[config.mk]
export PLATFORM = asap7
export DESIGN_NAME = uart_std_rx
export DESIGN_NICKNAME = d
export VERILOG_FILES = /design/src/rtl/uart_std_rx.sv
export SDC_FILE = /design/constraint.sdc
export NUM_CORES = 1
export LEC_CHECK = 0
export BUFFER_PORTS_ARGS = -buffer_cell BUFx2_ASAP7_75t_R
export CAP_MARGIN = 20
export CORE_MARGIN = 1
export CORE_UTILIZATION = 66
export CORNER = BC
export CTS_CLUSTER_DIAMETER = 15
export DETAILED_ROUTE_END_ITERATION = 16
export PLACE_DENSITY = 0.95
export REMOVE_ABC_BUFFERS = 1
export SYNTH_ARGS = -nofsm -noshare
export SYNTH_HDL_FRONTEND = slang
export SYNTH_SLANG_ARGS = --single-unit
[constraint.sdc]
# times in ps, capacitances in fF
create_clock -name io_clock -period 660 [get_ports io_clock]
set_clock_uncertainty 5 [all_clocks]
set_input_delay 99 -clock io_clock [delete_from_list [all_inputs] [get_ports io_clock]]
set_output_delay 99 -clock io_clock [all_outputs]
set_load 2 [all_outputs]
[src/rtl/uart_std_rx.sv]
// 8N1 UART receiver: two-flop synchronizer, mid-bit sampling deframer and a small
// first-word-fall-through FIFO presented as a valid/ready stream.
module uart_std_rx #(
    parameter int unsigned CLKS_PER_BIT = 868,
    parameter int unsigned DATA_BITS    = 8,
    parameter int unsigned FIFO_DEPTH   = 4
) (
    input  logic                          io_clock,
    input  logic                          io_reset,
    input  logic                          io_uartStd_rxd,
    output logic                          io_rx_valid,
    input  logic                          io_rx_ready,
    output logic [DATA_BITS-1:0]          io_rx_payload,
    output logic [$clog2(FIFO_DEPTH):0]   io_occupancy,
    output logic                          io_frameError,
    output logic                          io_overrun,
    input  logic                          io_clearErrors
);

    localparam int unsigned CNT_W = $clog2(CLKS_PER_BIT);
    localparam int unsigned HALF  = CLKS_PER_BIT / 2;
    localparam int unsigned IDX_W = (DATA_BITS > 1) ? $clog2(DATA_BITS) : 1;
    localparam int unsigned AW    = $clog2(FIFO_DEPTH);

    localparam logic [CNT_W-1:0] HalfM1  = CNT_W'(HALF - 1);
    localparam logic [CNT_W-1:0] BitM1   = CNT_W'(CLKS_PER_BIT - 1);
    localparam logic [IDX_W-1:0] LastIdx = IDX_W'(DATA_BITS - 1);

    typedef enum logic [2:0] {StIdle, StStart, StData, StStop, StBreak} state_e;

    logic                 rx_meta_q, rxs_q;
    state_e               state_q, state_d;
    logic [CNT_W-1:0]     cnt_q, cnt_d;
    logic [IDX_W-1:0]     idx_q, idx_d;
    logic [DATA_BITS-1:0] shift_q, shift_d;
    logic                 ferr_q, ferr_d;
    logic                 overrun_q, overrun_d;
    logic [AW:0]          wr_ptr_q, wr_ptr_d, rd_ptr_q, rd_ptr_d;
    logic [DATA_BITS-1:0] mem_q [FIFO_DEPTH];
    logic [DATA_BITS-1:0] mem_d [FIFO_DEPTH];

    logic push, push_en, pop, full, empty;

    always_comb begin
        state_d = state_q;
        cnt_d   = cnt_q;
        idx_d   = idx_q;
        shift_d = shift_q;
        ferr_d  = 1'b0;
        push    = 1'b0;
        unique case (state_q)
            StIdle: begin
                if (!rxs_q) begin
                    state_d = StStart;
                    cnt_d   = '0;
                end
            end
            StStart: begin
                cnt_d = cnt_q + 1'b1;
                if (cnt_q == HalfM1) begin
                    cnt_d = '0;
                    idx_d = '0;
                    // A start bit gone high by mid-bit is treated as a glitch.
                    state_d = rxs_q ? StIdle : StData;
                end
            end
            StData: begin
                cnt_d = cnt_q + 1'b1;
                if (cnt_q == BitM1) begin
                    cnt_d   = '0;
                    shift_d = {rxs_q, shift_q[DATA_BITS-1:1]};
                    idx_d   = idx_q + 1'b1;
                    if (idx_q == LastIdx) begin
                        state_d = StStop;
                    end
                end
            end
            StStop: begin
                cnt_d = cnt_q + 1'b1;
                if (cnt_q == BitM1) begin
                    cnt_d = '0;
                    if (rxs_q) begin
                        push    = 1'b1;
                        state_d = StIdle;
                    end else begin
                        ferr_d  = 1'b1;
                        state_d = StBreak;
                    end
                end
            end
            StBreak: begin
                if (rxs_q) begin
                    state_d = StIdle;
                end
            end
            default: state_d = StIdle;
        endcase
    end

    assign empty   = (wr_ptr_q == rd_ptr_q);
    assign full    = (wr_ptr_q[AW] != rd_ptr_q[AW]) && (wr_ptr_q[AW-1:0] == rd_ptr_q[AW-1:0]);
    assign pop     = !empty && io_rx_ready;
    assign push_en = push && (!full || pop);

    always_comb begin
        mem_d    = mem_q;
        wr_ptr_d = wr_ptr_q;
        rd_ptr_d = rd_ptr_q;
        if (push_en) begin
            mem_d[wr_ptr_q[AW-1:0]] = shift_q;
            wr_ptr_d = wr_ptr_q + 1'b1;
        end
        if (pop) begin
            rd_ptr_d = rd_ptr_q + 1'b1;
        end
        overrun_d = overrun_q;
        if (io_clearErrors) begin
            overrun_d = 1'b0;
        end
        if (push && full && !pop) begin
            overrun_d = 1'b1;
        end
    end

    always_ff @(posedge io_clock) begin
        if (!io_reset) begin
            rx_meta_q <= 1'b1;
            rxs_q     <= 1'b1;
            state_q   <= StIdle;
            cnt_q     <= '0;
            idx_q     <= '0;
            shift_q   <= '0;
            ferr_q    <= 1'b0;
            overrun_q <= 1'b0;
            wr_ptr_q  <= '0;
            rd_ptr_q  <= '0;
            for (int i = 0; i < FIFO_DEPTH; i++) begin
                mem_q[i] <= '0;
            end
        end else begin
            rx_meta_q <= io_uartStd_rxd;
            rxs_q     <= rx_meta_q;
            state_q   <= state_d;
            cnt_q     <= cnt_d;
            idx_q     <= idx_d;
            shift_q   <= shift_d;
            ferr_q    <= ferr_d;
            overrun_q <= overrun_d;
            wr_ptr_q  <= wr_ptr_d;
            rd_ptr_q  <= rd_ptr_d;
            mem_q     <= mem_d;
        end
    end

    assign io_rx_valid   = !empty;
    assign io_rx_payload = mem_q[rd_ptr_q[AW-1:0]];
    assign io_occupancy  = wr_ptr_q - rd_ptr_q;
    assign io_frameError = ferr_q;
    assign io_overrun    = overrun_q;

endmodule

# --- After elaboration in Yosys (flattened, before gate mapping) ---
# Cells that the tools add are included.
totals:
  register_bits: 66
  input_bits: 5
  out_inout_bits: 14
  wordCells: 88
classes:
  n_addsub: 5
  n_lt_le_gt_ge: 3
  eq_ne: 16
  muxes: 28
  bitwise: 2
  n_reduce_logical: 20
op_table:
  columns: ["op", "n"]
  rows:
  - ["32-bit bitwise mux", 1]
  - ["10-bit 2-to-1 mux", 3]
  - ["10-bit case mux with 3 select lines", 1]
  - ["3-bit 2-to-1 mux", 9]
  - ["8-bit 2-to-1 mux", 3]
  - ["8-bit binary-select mux with 2-bit select", 1]
  - ["8-bit demux with 2-bit select", 1]
  - ["3-bit case mux with 5 select lines", 1]
  - ["2-bit inequality test, second input constant", 6]
  - ["10-bit by 1-bit adder with 10-bit output, second input constant", 1]
  - ["10-bit equality test, second input constant", 1]
  - ["10-bit by 9-bit equality test with 1-bit output, second input constant", 1]
  - ["3-bit by 1-bit adder with 3-bit output, second input constant", 3]
  - ["3-bit by 2-bit equality test with 1-bit output, second input constant", 2]
  - ["3-bit equality test, second input constant", 2]
  - ["3-bit greater-or-equal comparator, second input constant", 2]
  - ["1-bit logical AND", 6]
  - ["1-bit 2-to-1 mux", 6]
  - ["2-bit inverter with 3-bit output", 2]
  - ["3-bit case mux with 2 select lines", 1]
  - ["3-bit AND reduction", 2]
  - ["6-bit AND reduction", 1]
  - ["2-bit AND reduction", 2]
  - ["2-bit nonzero test", 2]
  - ["other kinds (12)", 14]

# --- Logic depth before layout (Yosys ltp) ---
# Gate-level depths: netlist of run 1.
depth:
  depth_word: 6
  mapped_depth: 8

# --- Least setup slack after synthesis of run 1 ---
# Ideal clock, no wire load.
synth_path:
  path_kind: "flip-flop to output port"
  startpoint: "reg rd_ptr_q[1]"
  endpoint: "out io_rx_payload[4]"
  arrival_time_ps: 143.2
  required_ps: 556.0
  path_slack_ps: 412.8
  path_stages_with_launch: 6
  path_cell_list: "DFFHQNx1 > BUFx6f > BUFx2 > NAND2x1 > OA211x2 > AO21x1"
synth_via:
  elab_chain_len: 4
synth_rtl:
  columns: ["element", "line_no", "source"]
  rows:
  - ["start, declared", "38", "logic [AW:0] wr_ptr_q, wr_ptr_d, rd_ptr_q, rd_ptr_d;"]
  - ["start signal, assigned", "150", "rd_ptr_q <= rd_ptr_d;"]
  - ["2-bit inverter with 3-bit output (not written as such)", "156", "assign io_rx_payload = mem_q[rd_ptr_q[AW-1:0]];"]
  - ["8-bit binary-select mux with 2-bit select", "156", null]
  - ["8-bit 2-to-1 mux (not written as such) (2 in a row)", "156", null]
  - ["end, declared", "13", "output logic [DATA_BITS-1:0] io_rx_payload,"]
# No other way between the ends. The select of a mux whose other input is x is not followed.

# --- Worst setup path in the final report of run 1 ---
layout_path:
  startpoint: "reg wr_ptr_q[1]"
  endpoint: "out io_occupancy[2]"
layout_via:
  elab_chain_len: 1
layout_rtl:
  columns: ["element", "line_no", "source"]
  rows:
  - ["start, declared", "38", null]
  - ["start signal, assigned", "149", "wr_ptr_q <= wr_ptr_d;"]
  - ["3-bit subtractor", "157", "assign io_occupancy = wr_ptr_q - rd_ptr_q;"]
  - ["end, declared", "14", "output logic [$clog2(FIFO_DEPTH):0] io_occupancy,"]
# No other way between the ends.

==> qor.yml, run 1 <==
wl_m2_um: 307
path_cells: "INVx2, FAx1, XNOR2x2, BUFx2"
relSlewSlack: 0.533
synth_cells: 392
grt_pass1_vias: 3135
layout_common_cells: "DFFHQNx1, INVx1, OA211x2"
reg2reg_to: "mem_q[8]"
cp_num_buf_inv: 2
path_class: "reg -> out"
initial_core_util: 0.691
drtAntennaViolNets: 0
io_buffers: 18
maxSlewViolCount: 0
worstMarginPinSlew_ps: 149
period_share: 0.581
max_freq_ghz: 2.61
die_w_um: 10.7
drt_iter0_markers: 140
grt_max_degree: 60
cp_data_arrival_time_ps: 280
hold_path_end: "rxs_q"
ys_ff_latch: 66
min_path_cells: 1
core_um2: 72.3
drv_cap: 0
die_h_um: 10.7
synthArstFlopShare: 0
rsz0062_at_grt: "false"
cts_num_sinks: 66
dpl-instance-area_um2: 50.7
root_buffer: "BUFx2"
fin_area_um2: 52.5
overflow: 0
crit_path_top_delay_cell: "DFFHQNx1"
ioPinCount: 19
cp_top_family: "flip-flops"
die_area_um2: 115
vias: 3360
cp.required_ps: 556
slowest_delay_ps: 85
ctsResizeCount: 0
drc: 0
place_hpwl_um: 579
setup_tns_ps: 0
min_path_type: "reg -> reg"
drt-pass1-iter-count: 4
wl_per_cell_um: 1.76
clock_latency_ps: 45
gp_congestion: 0.556
wirelength_um: 815
final_common_cell: "DFFHQNx1"
r2r_slack_ps: 378
reg2reg_depth: 5
ys.flop_type: "DFFHQNx1"
cp_max_fo: 27
min_period_ps: 384
wl_m3_um: 418
postCtsSetupBuffers: 0
clk_pin_slew_ps: 24
yosysWarnings: 1
wl_m4_um: 75
hold_violations: 0
peakVddDrop_mv: 1.64
outcome: "finished clean"
numCtsBuffers: 9
ctsHoldBuffers: 0
area_growth_pct: 4.99
grt_pass1_wl_um: 1400
cp-start-kind: "flip-flop"
finish.utilization: 0.726
track_usage: 0.0939
clk_path_buf_depth: 2
regArea_um2: 19.2
hp-start: "rx_meta_q"
n_antenna_cell: 0
synth-seq-area-share: 0.385
cts_tree: "done"
num_rows: 31
synth_area_per_cell_um2: 0.128
via_per_inst: 7.27
synth_area_um2: 50.0
setup_viol: 0
r2r-start: "rd_ptr_q[1]"
h-tree-depth: 3
fin_nets: 403
end_kind: "primary output"
leakagePower_nw: 36.3
powerDensity_nw_per_um2: 5530
multi_input_area_um2: 25.9
nFillCells: 344
fin_hold_ws_ps: 27.3
yosysUniqueCellTypes: 33
drive_above_1_share: 0.318
-- kinds of logic (layout without fill, tap and decap cells) --
| logic type | count (synthesis) | count (layout) | synth area share |
|---|---|---|---|
| AOI/OAI and AO/OA | 115 | 115 | 0.244 |
| and+or+nand+nor | 113 | 113 | 0.215 |
| buffers and inverters | 80 | 88 | 0.0966 |
| DFF | 66 | 66 | 0.385 |
| xor gates and xnor gates | 17 | 17 | 0.0548 |
| adders and majority gates | 1 | 1 | 0.00408 |
-- registers in the layout, indices dropped and copies added (netlist names) --
signal and cells:
cnt_q 10, idx_q 3, io_frameError 1, io_overrun 1, mem_q 32, rd_ptr_q 3, rx_meta_q 1, rxs_q 1
shift_q 8, state_q 3, wr_ptr_q 3
-- power by group --
| group | total, mW | internal (mW) | switching, mW |
|---|---|---|---|
| Clock | 0.100 | 0.0481 | 0.0522 |
| Sequential | 0.160 | 0.155 | 0.00513 |
| Combinational | 0.0303 | 0.0131 | 0.0172 |
-- synthesized netlist by cell type, drive strengths merged, types with 10 or more instances --
cell type / instances / area [µm²]
NOR2: 15 / 1.31
OAI21: 13 / 1.52
BUF: 25 / 2.36
AND3: 16 / 1.40
AND4: 10 / 1.02
NAND2: 30 / 2.62
AND2: 18 / 1.57
INV: 55 / 2.46
DFFHQN: 66 / 19.2
AO21: 45 / 3.94
XNOR2: 13 / 2.10
OA211: 49 / 5.72
-- layer usage --
| metal | vias up | track usage | part of all wire |
|---|---|---|---|
| M1 | 1349 | - | - |
| M2 | 1780 | 0.212 | 0.38 |
| M3 | 210 | 0.194 | 0.51 |
| M4 | 21 | 0.0252 | 0.092 |
| M5 | 0 | 0.0233 | 0.017 |
| M6 | 0 | 0 | 0 |
| M7 | - | 0 | 0 |
-- metrics by stage --
| step | total power [mW] | worst slack, ps | std cells |
|---|---|---|---|
| CTS | 0.290 | 269 | 461 |
| global placement | 0.195 | 322 | 447 |
| floorplan | 0.191 | 348 | 367 |
| finish | 0.290 | 276 | 462 |
| detailed placement | 0.196 | 320 | 447 |
| global route | 0.296 | 267 | 462 |
-- worst reg2reg max path: cells and delay by family, from the launching register on --
family	cells	stage delay, ps
flip-flops	1	89
AO/OA/AOI/OAI	1	29
AND/OR/NAND/NOR	3	107
XOR/XNOR	1	44
-- how the worst max path moves through the flow --
stage                 from         endpoint  cells after the start
6_report       wr_ptr_q[1]  io_occupancy[2]                      4
3_3_place_gp   rd_ptr_q[1]      io_rx_valid                      3
5_1_grt        wr_ptr_q[1]  io_occupancy[2]                      4
4_1_cts        rd_ptr_q[1]      io_rx_valid                      3
3_5_place_dp   rd_ptr_q[1]      io_rx_valid                      3
2_1_floorplan  rd_ptr_q[1]        mem_q[10]                      5
-- final cells by class --
cell class              count  share of cell area
multi-input cells         246               0.494
flip-flops and latches     66               0.367
inverters                  55              0.0470
well taps                  62              0.0345
repair buffers             19              0.0300
clock buffers              13              0.0267
clock inverters             1             0.00139
Note: power is estimated with default switching activity, not from simulation.
==> run 2: changes to the inputs <==
Settings changed: CORE_UTILIZATION 66 to 61, PLACE_DENSITY 0.95 to 0.91.
Clock period 660 ps to 380 ps, I/O delays scaled along.
==> run 2 against run 1 <==
Compared with the run above:
- sequential power rose by 73%
- wire length fell by 0.12%
- first-iteration DRC count fell by 50%
- critical path depth rose by 1
- setup slack got worse by 210 ps
- design area rose by 0.33%
- largest power group unchanged
- highest routed layer unchanged
==> qor.yml, run 2 (same netlist as run 1, synthesis figures left out) <==
outcome: "finished clean"  # unchanged
die_area_um2: 122  # was 115 µm²
setup_tns_ps: 0  # unchanged
fin_hold_ws_ps: 18.2  # was 27.3 ps
largest_reg_flops: 32  # unchanged
hold_violations: 0  # unchanged
drtAntennaViolNets: 0  # unchanged
worstMarginPinSlew_ps: 138  # was 149 ps
clock_latency_ps: 46  # was 45 ps
fin_cells: 469  # was 462
peakVddDrop_mv: 2.56  # was 1.64 mV
top_regs: "mem_q (32), cnt_q (10), shift_q (8)"  # unchanged
period_share: 0.812
multi_input_area_um2: 25.9  # unchanged
via_per_inst: 7.11  # was 7.27
leakagePower_nw: 36.1  # was 36.3 nW
clk_path_buf_depth: 2  # unchanged
h-tree-depth: 3  # unchanged
top_register: "mem_q"  # unchanged
relSlewSlack: 0.569  # was 0.533
n_antenna_cell: 0  # unchanged
cp-start-kind: "flip-flop"  # unchanged
track_usage: 0.0855  # was 0.0939
root_buffer: "BUFx2"  # unchanged
maxSlewViolCount: 0  # unchanged
core_um2: 80.4  # was 72.3 µm²
layout_common_cells: "DFFHQNx1, INVx1, OA211x2"  # unchanged
die_h_um: 11.1  # was 10.7 µm
min_period_ps: 309
ctsHoldBuffers: 0  # unchanged
num_rows: 33  # was 31
initial_core_util: 0.622  # was 0.691
area_growth_pct: 5.34  # was 4.99%
dp_cells: 453  # was 447
fin_nets: 404  # was 403
final_common_cell: "DFFHQNx1"  # unchanged
grt_max_degree: 60  # unchanged
grt_pass1_wl_um: 1390  # was 1400 µm
regArea_um2: 19.2  # unchanged
fin_area_um2: 52.6  # was 52.5 µm²
drt_iter0_markers: 70  # was 140
path_class: "reg -> out"  # unchanged
setup_viol: 0  # unchanged
drive_above_1_share: 0.323  # was 0.318
numCtsBuffers: 9  # unchanged
cts_tree: "done"  # unchanged
cp_max_fo: 12  # was 27
clk_pin_slew_ps: 25  # was 24 ps
place_hpwl_um: 571  # was 579 µm
cp.required_ps: 318  # was 556 ps
io_buffers: 18  # unchanged
die_w_um: 11.1  # was 10.7 µm
drv_cap: 0  # unchanged
p_total_uw: 513  # was 290 µW
ctsResizeCount: 0  # unchanged
gp_congestion: 0.573  # was 0.556
cp_data_arrival_time_ps: 247  # was 280 ps
powerDensity_nw_per_um2: 9750  # was 5530 nW/µm²
ioPinCount: 19  # unchanged
overflow: 0  # unchanged
nFillCells: 412  # was 344
end_kind: "primary output"  # unchanged
max_freq_ghz: 3.24
rsz0062_at_grt: "false"  # unchanged
min_path_type: "in -> reg"  # was reg -> reg
vias: 3336  # was 3360
dpl-instance-area_um2: 51.0  # was 50.7 µm²
cts_num_sinks: 66  # unchanged
wirelength_um: 814  # was 815 µm
grt_pass1_vias: 3162  # was 3135
drt-pass1-iter-count: 4  # unchanged
postCtsSetupBuffers: 0  # unchanged
drc: 0  # unchanged
wl_per_cell_um: 1.74  # was 1.76 µm
## run 2: report_power, final
group	switching (mW)	total, mW	internal [mW]
clock	0.0916	0.184	0.0921
combinational	0.0295	0.0523	0.0227
sequential	0.00892	0.277	0.269
total	0.130	0.513	0.383
## run 2: through the flow
stage               utilization  setup WS [ps]
global placement          0.635            125
detailed placement        0.635            118
CTS                       0.655           71.7
global route              0.655           59.3
floorplan                     -           67.7
finish                    0.655           71.4
## run 2: worst max-delay path: stages (launching register included)
cell      delay [ps]
DFFHQNx1          73
INVx1             43
NAND2x1           25
FAx1              35
INVx1              8
BUFx2             16
## run 2: cell type report
class | instances | area share
Tap cell | 66 | 0.0366
Multi-Input combinational cell | 246 | 0.492
Clock buffer | 16 | 0.0307
Inverter | 55 | 0.0468
Timing Repair Buffer | 20 | 0.0282
Sequential cell | 66 | 0.366
## run 2: routing by layer
| metal | vias to the layer above | wire [µm] | track usage | share of wire |
|---|---|---|---|---|
| M4 | 22 | 73 | 0.0194 | 0.090 |
| M1 | 1353 | - | - | - |
| M5 | 0 | 19 | 0.0273 | 0.023 |
| M7 | - | 0 | 0 | 0 |
| M2 | 1783 | 308 | 0.195 | 0.38 |
| M6 | 0 | 0 | 0 | 0 |
| M3 | 178 | 413 | 0.174 | 0.51 |
## run 2: final timing paths
kind / startpoint / to / slack [ps] / cells past startpoint
hold / removal: io_uartStd_rxd / rx_meta_q / 18 / 2
setup / recovery: rd_ptr_q[0] / io_occupancy[1] / 71 / 5
hold reg to reg: rx_meta_q / rxs_q / 26 / 1
setup reg to reg: wr_ptr_q[1] / mem_q[8] / 118 / 5
==> run 3: changes to the inputs <==
Settings changed: ABC_AREA set to 1, CORE_UTILIZATION 61 to 62, PLACE_DENSITY 0.91 to 0.92.
Clock period 380 ps to 290 ps, I/O delays scaled along.
==> run 3 against run 2 <==
Compared with the run above:
- global-route usage about the same
- wire length up 14%
- setup slack worse by 57 ps
- critical path depth unchanged
- non-clock buffer count up 10
- clock power up 59%
- design area up 23%
- hold slack worse by 10 ps
- synthesized cell count up 22%
==> qor.yml, run 3 <==
outcome: "finished clean"  # unchanged
cts_tree: "done"  # unchanged
ioPinCount: 19  # unchanged
ys_top_cells_by_area: "DFFHQNx1, NAND3x1, AOI21x1"  # was DFFHQNx1, OA211x2, AO21x1
cp_max_fo: 10  # was 12
yosysTopAreaCell: "DFFHQNx1"  # unchanged
root_buffer: "BUFx2"  # unchanged
clk_path_buf_depth: 2  # unchanged
clock_latency_ps: 48  # was 46 ps
setup_viol: 0  # unchanged
synth_area_um2: 60.1  # was 50.0 µm²
drtAntennaViolNets: 0  # unchanged
rsz0062_at_grt: "false"  # unchanged
fin_nets: 502  # was 404
setup_ws_ps: 14.5  # was 71.4 ps
drc: 0  # unchanged
crit_path_top_delay_cell: "DFFHQNx1"  # unchanged
area_growth_pct: 7.83  # was 5.34%
maxSlewViolCount: 0  # unchanged
ys.flop_type: "DFFHQNx1"  # unchanged
grt_pass1_wl_um: 1590  # was 1390 µm
cp-start-kind: "flip-flop"  # unchanged
synth_largest_type_area_fraction: 0.320  # was 0.385
dpl-instance-area_um2: 62.8  # was 51.0 µm²
place_hpwl_um: 712  # was 571 µm
min_path_type: "in -> reg"  # unchanged
layout_common_cells: "INVx1, DFFHQNx1, NOR2x1"  # was DFFHQNx1, INVx1, OA211x2
synth_common_cells: "INVx1, DFFHQNx1, NOR2x1, AOI21x1"  # was DFFHQNx1, INVx1, OA211x2, AO21x1, NAND2x1
core_um2: 95.0  # was 80.4 µm²
cp_data_arrival_time_ps: 227  # was 247 ps
ys_ff_latch: 66  # unchanged
wl_per_cell_um: 1.62  # was 1.74 µm
final_common_cell: "INVx1"  # was DFFHQNx1
cp_num_buf_inv: 2  # was 3
setup_tns_ps: 0  # unchanged
synth_cells: 477  # was 392
grt_max_degree: 19  # was 60
leakagePower_nw: 41.3  # was 36.1 nW
die_w_um: 11.8  # was 11.1 µm
drt-pass1-iter-count: 3  # was 4
wl_m2_um: 321  # was 308 µm
cp.required_ps: 242  # was 318 ps
yosysWarnings: 1  # unchanged
grt_pass1_vias: 3696  # was 3162
clk_pin_slew_ps: 27  # was 25 ps
via_per_inst: 6.72  # was 7.11
yosysUniqueCellTypes: 30  # was 33
slowest_delay_ps: 56  # was 73 ps
drt_iter0_markers: 82  # was 70
h-tree-depth: 3  # unchanged
end_kind: "primary output"  # unchanged
top_register: "mem_q"  # unchanged
drv_cap: 0  # unchanged
dp_cells: 556  # was 453
n_antenna_cell: 0  # unchanged
fin_area_um2: 64.9  # was 52.6 µm²
fin_cells: 573  # was 469
top_regs: "mem_q (32), cnt_q (10), shift_q (8)"  # unchanged
overflow: 0  # unchanged
path_cells: "INVx1, NAND2x1, FAx1, XOR2x2, BUFx2"  # was INVx1, NAND2x1, FAx1, INVx1, BUFx2
dp_slack_ps: 48.1  # was 118 ps
synth-seq-area-share: 0.320  # was 0.385
period_share: 0.950
io_buffers: 18  # unchanged
r2r_slack_ps: 41  # was 118 ps
drive_above_1_share: 0.214  # was 0.323
path_class: "reg -> out"  # unchanged
powerDensity_nw_per_um2: 10800  # was 9750 nW/µm²
synth_most_common_cell: "INVx1"  # was DFFHQNx1
track_usage: 0.0859  # was 0.0855
min_period_ps: 275
synth_area_per_cell_um2: 0.126  # was 0.128 µm²
cts_num_sinks: 66  # unchanged
finish.utilization: 0.683  # was 0.655
numCtsBuffers: 9  # unchanged
largest_reg_flops: 32  # unchanged
peakVddDrop_mv: 3.57  # was 2.56 mV
cp_top_family: "flip-flops"  # unchanged
hold_violations: 0  # unchanged
highest_layer: "M5"  # unchanged
vias: 3848  # was 3336
wirelength_um: 930  # was 814 µm
nFillCells: 410  # was 412
max_freq_ghz: 3.63
relSlewSlack: 0.732  # was 0.569
synthArstFlopShare: 0  # unchanged
wl_m3_um: 514  # was 413 µm
initial_core_util: 0.633  # was 0.622
gp_congestion: 0.548  # was 0.573
wl_m4_um: 75  # was 73 µm
num_rows: 36  # was 33
die_area_um2: 140  # was 122 µm²
worstMarginPinSlew_ps: 85.9  # was 138 ps
die_h_um: 11.8  # was 11.1 µm
run 3: changes by cell type after synthesis, sizes merged, moves of 10 or more:
cell,change
AO21,-40
AOI21,+41
INV,+31
NAND3,+41
NOR2,+36
OA21,+21
OA211,-49
OAI21,+27
XNOR2,-10
run 3: metrics by stage:
| step | hold slack, ps | total power, mW |
|---|---|---|
| CTS | 1.55 | 0.705 |
| finish | 8.03 | 0.703 |
| detailed placement | 25.8 | 0.425 |
| floorplan | 25.2 | 0.416 |
| global placement | 25.5 | 0.424 |
| global route | 5.28 | 0.719 |
run 3: power breakdown:
| part | internal [mW] | leakage (nW) | total (mW) | switching (mW) |
|---|---|---|---|---|
| combinational | 0.0187 | 28.8 | 0.0598 | 0.0411 |
| sequential | 0.346 | 10.8 | 0.351 | 0.00513 |
| clock | 0.153 | 1.66 | 0.292 | 0.138 |
| total | 0.518 | 41.3 | 0.703 | 0.185 |
run 3: per-layer routing:
layer	vias to the layer above	GRT usage
M1	1572	-
M2	2073	0.172
M3	183	0.198
M4	20	0.0212
M5	0	0.0223
M6	0	0
M7	-	0
run 3: path summary, 6_finish.rpt:
kind                       start               to  cells after the start
hold reg to reg        rx_meta_q            rxs_q                      1
setup / recovery     rd_ptr_q[0]  io_occupancy[2]                      5
hold / removal    io_clearErrors       io_overrun                      3
setup reg to reg        cnt_q[0]      wr_ptr_q[0]                      9
run 3: area by class of cell:
class | instances | area [µm²] | share of cell area
Clock inverter | 3 | 0.292 | 0.00450
Sequential cell | 66 | 19.2 | 0.297
Clock buffer | 13 | 1.72 | 0.0265
Timing Repair Buffer | 30 | 2.58 | 0.0398
Inverter | 86 | 3.79 | 0.0585
Multi-Input combinational cell | 303 | 35.1 | 0.542
Tap cell | 72 | 2.10 | 0.0324
run 3: cells by family (layout without fill, tap and decap cells):
kind of cell / after synthesis / in the layout / share of synthesized area
adder cells (fa/ha/maj): 1 / 1 / 0.00339
AO/OA/AOI/OAI: 123 / 123 / 0.235
buffers and inverters: 108 / 132 / 0.0960
flip-flops: 66 / 66 / 0.320
AND/OR/NAND/NOR: 165 / 165 / 0.308
XOR/XNOR: 14 / 14 / 0.0373
run 3: repair_timing:
action                    in CTS  in global routing
gates resized for setup        0                  0
setup buffers                  0                  0
hold buffers                   0                  1
hold endpoints to repair       0                  1
run 3: worst reg2reg max path, delay by kind of cell, from the launching register on:
family | cells | stage delay [ps]
and+or+nand+nor | 6 | 116
DFF | 1 | 59
buffers and inverters | 2 | 47
AOI/OAI and AO/OA | 1 | 9
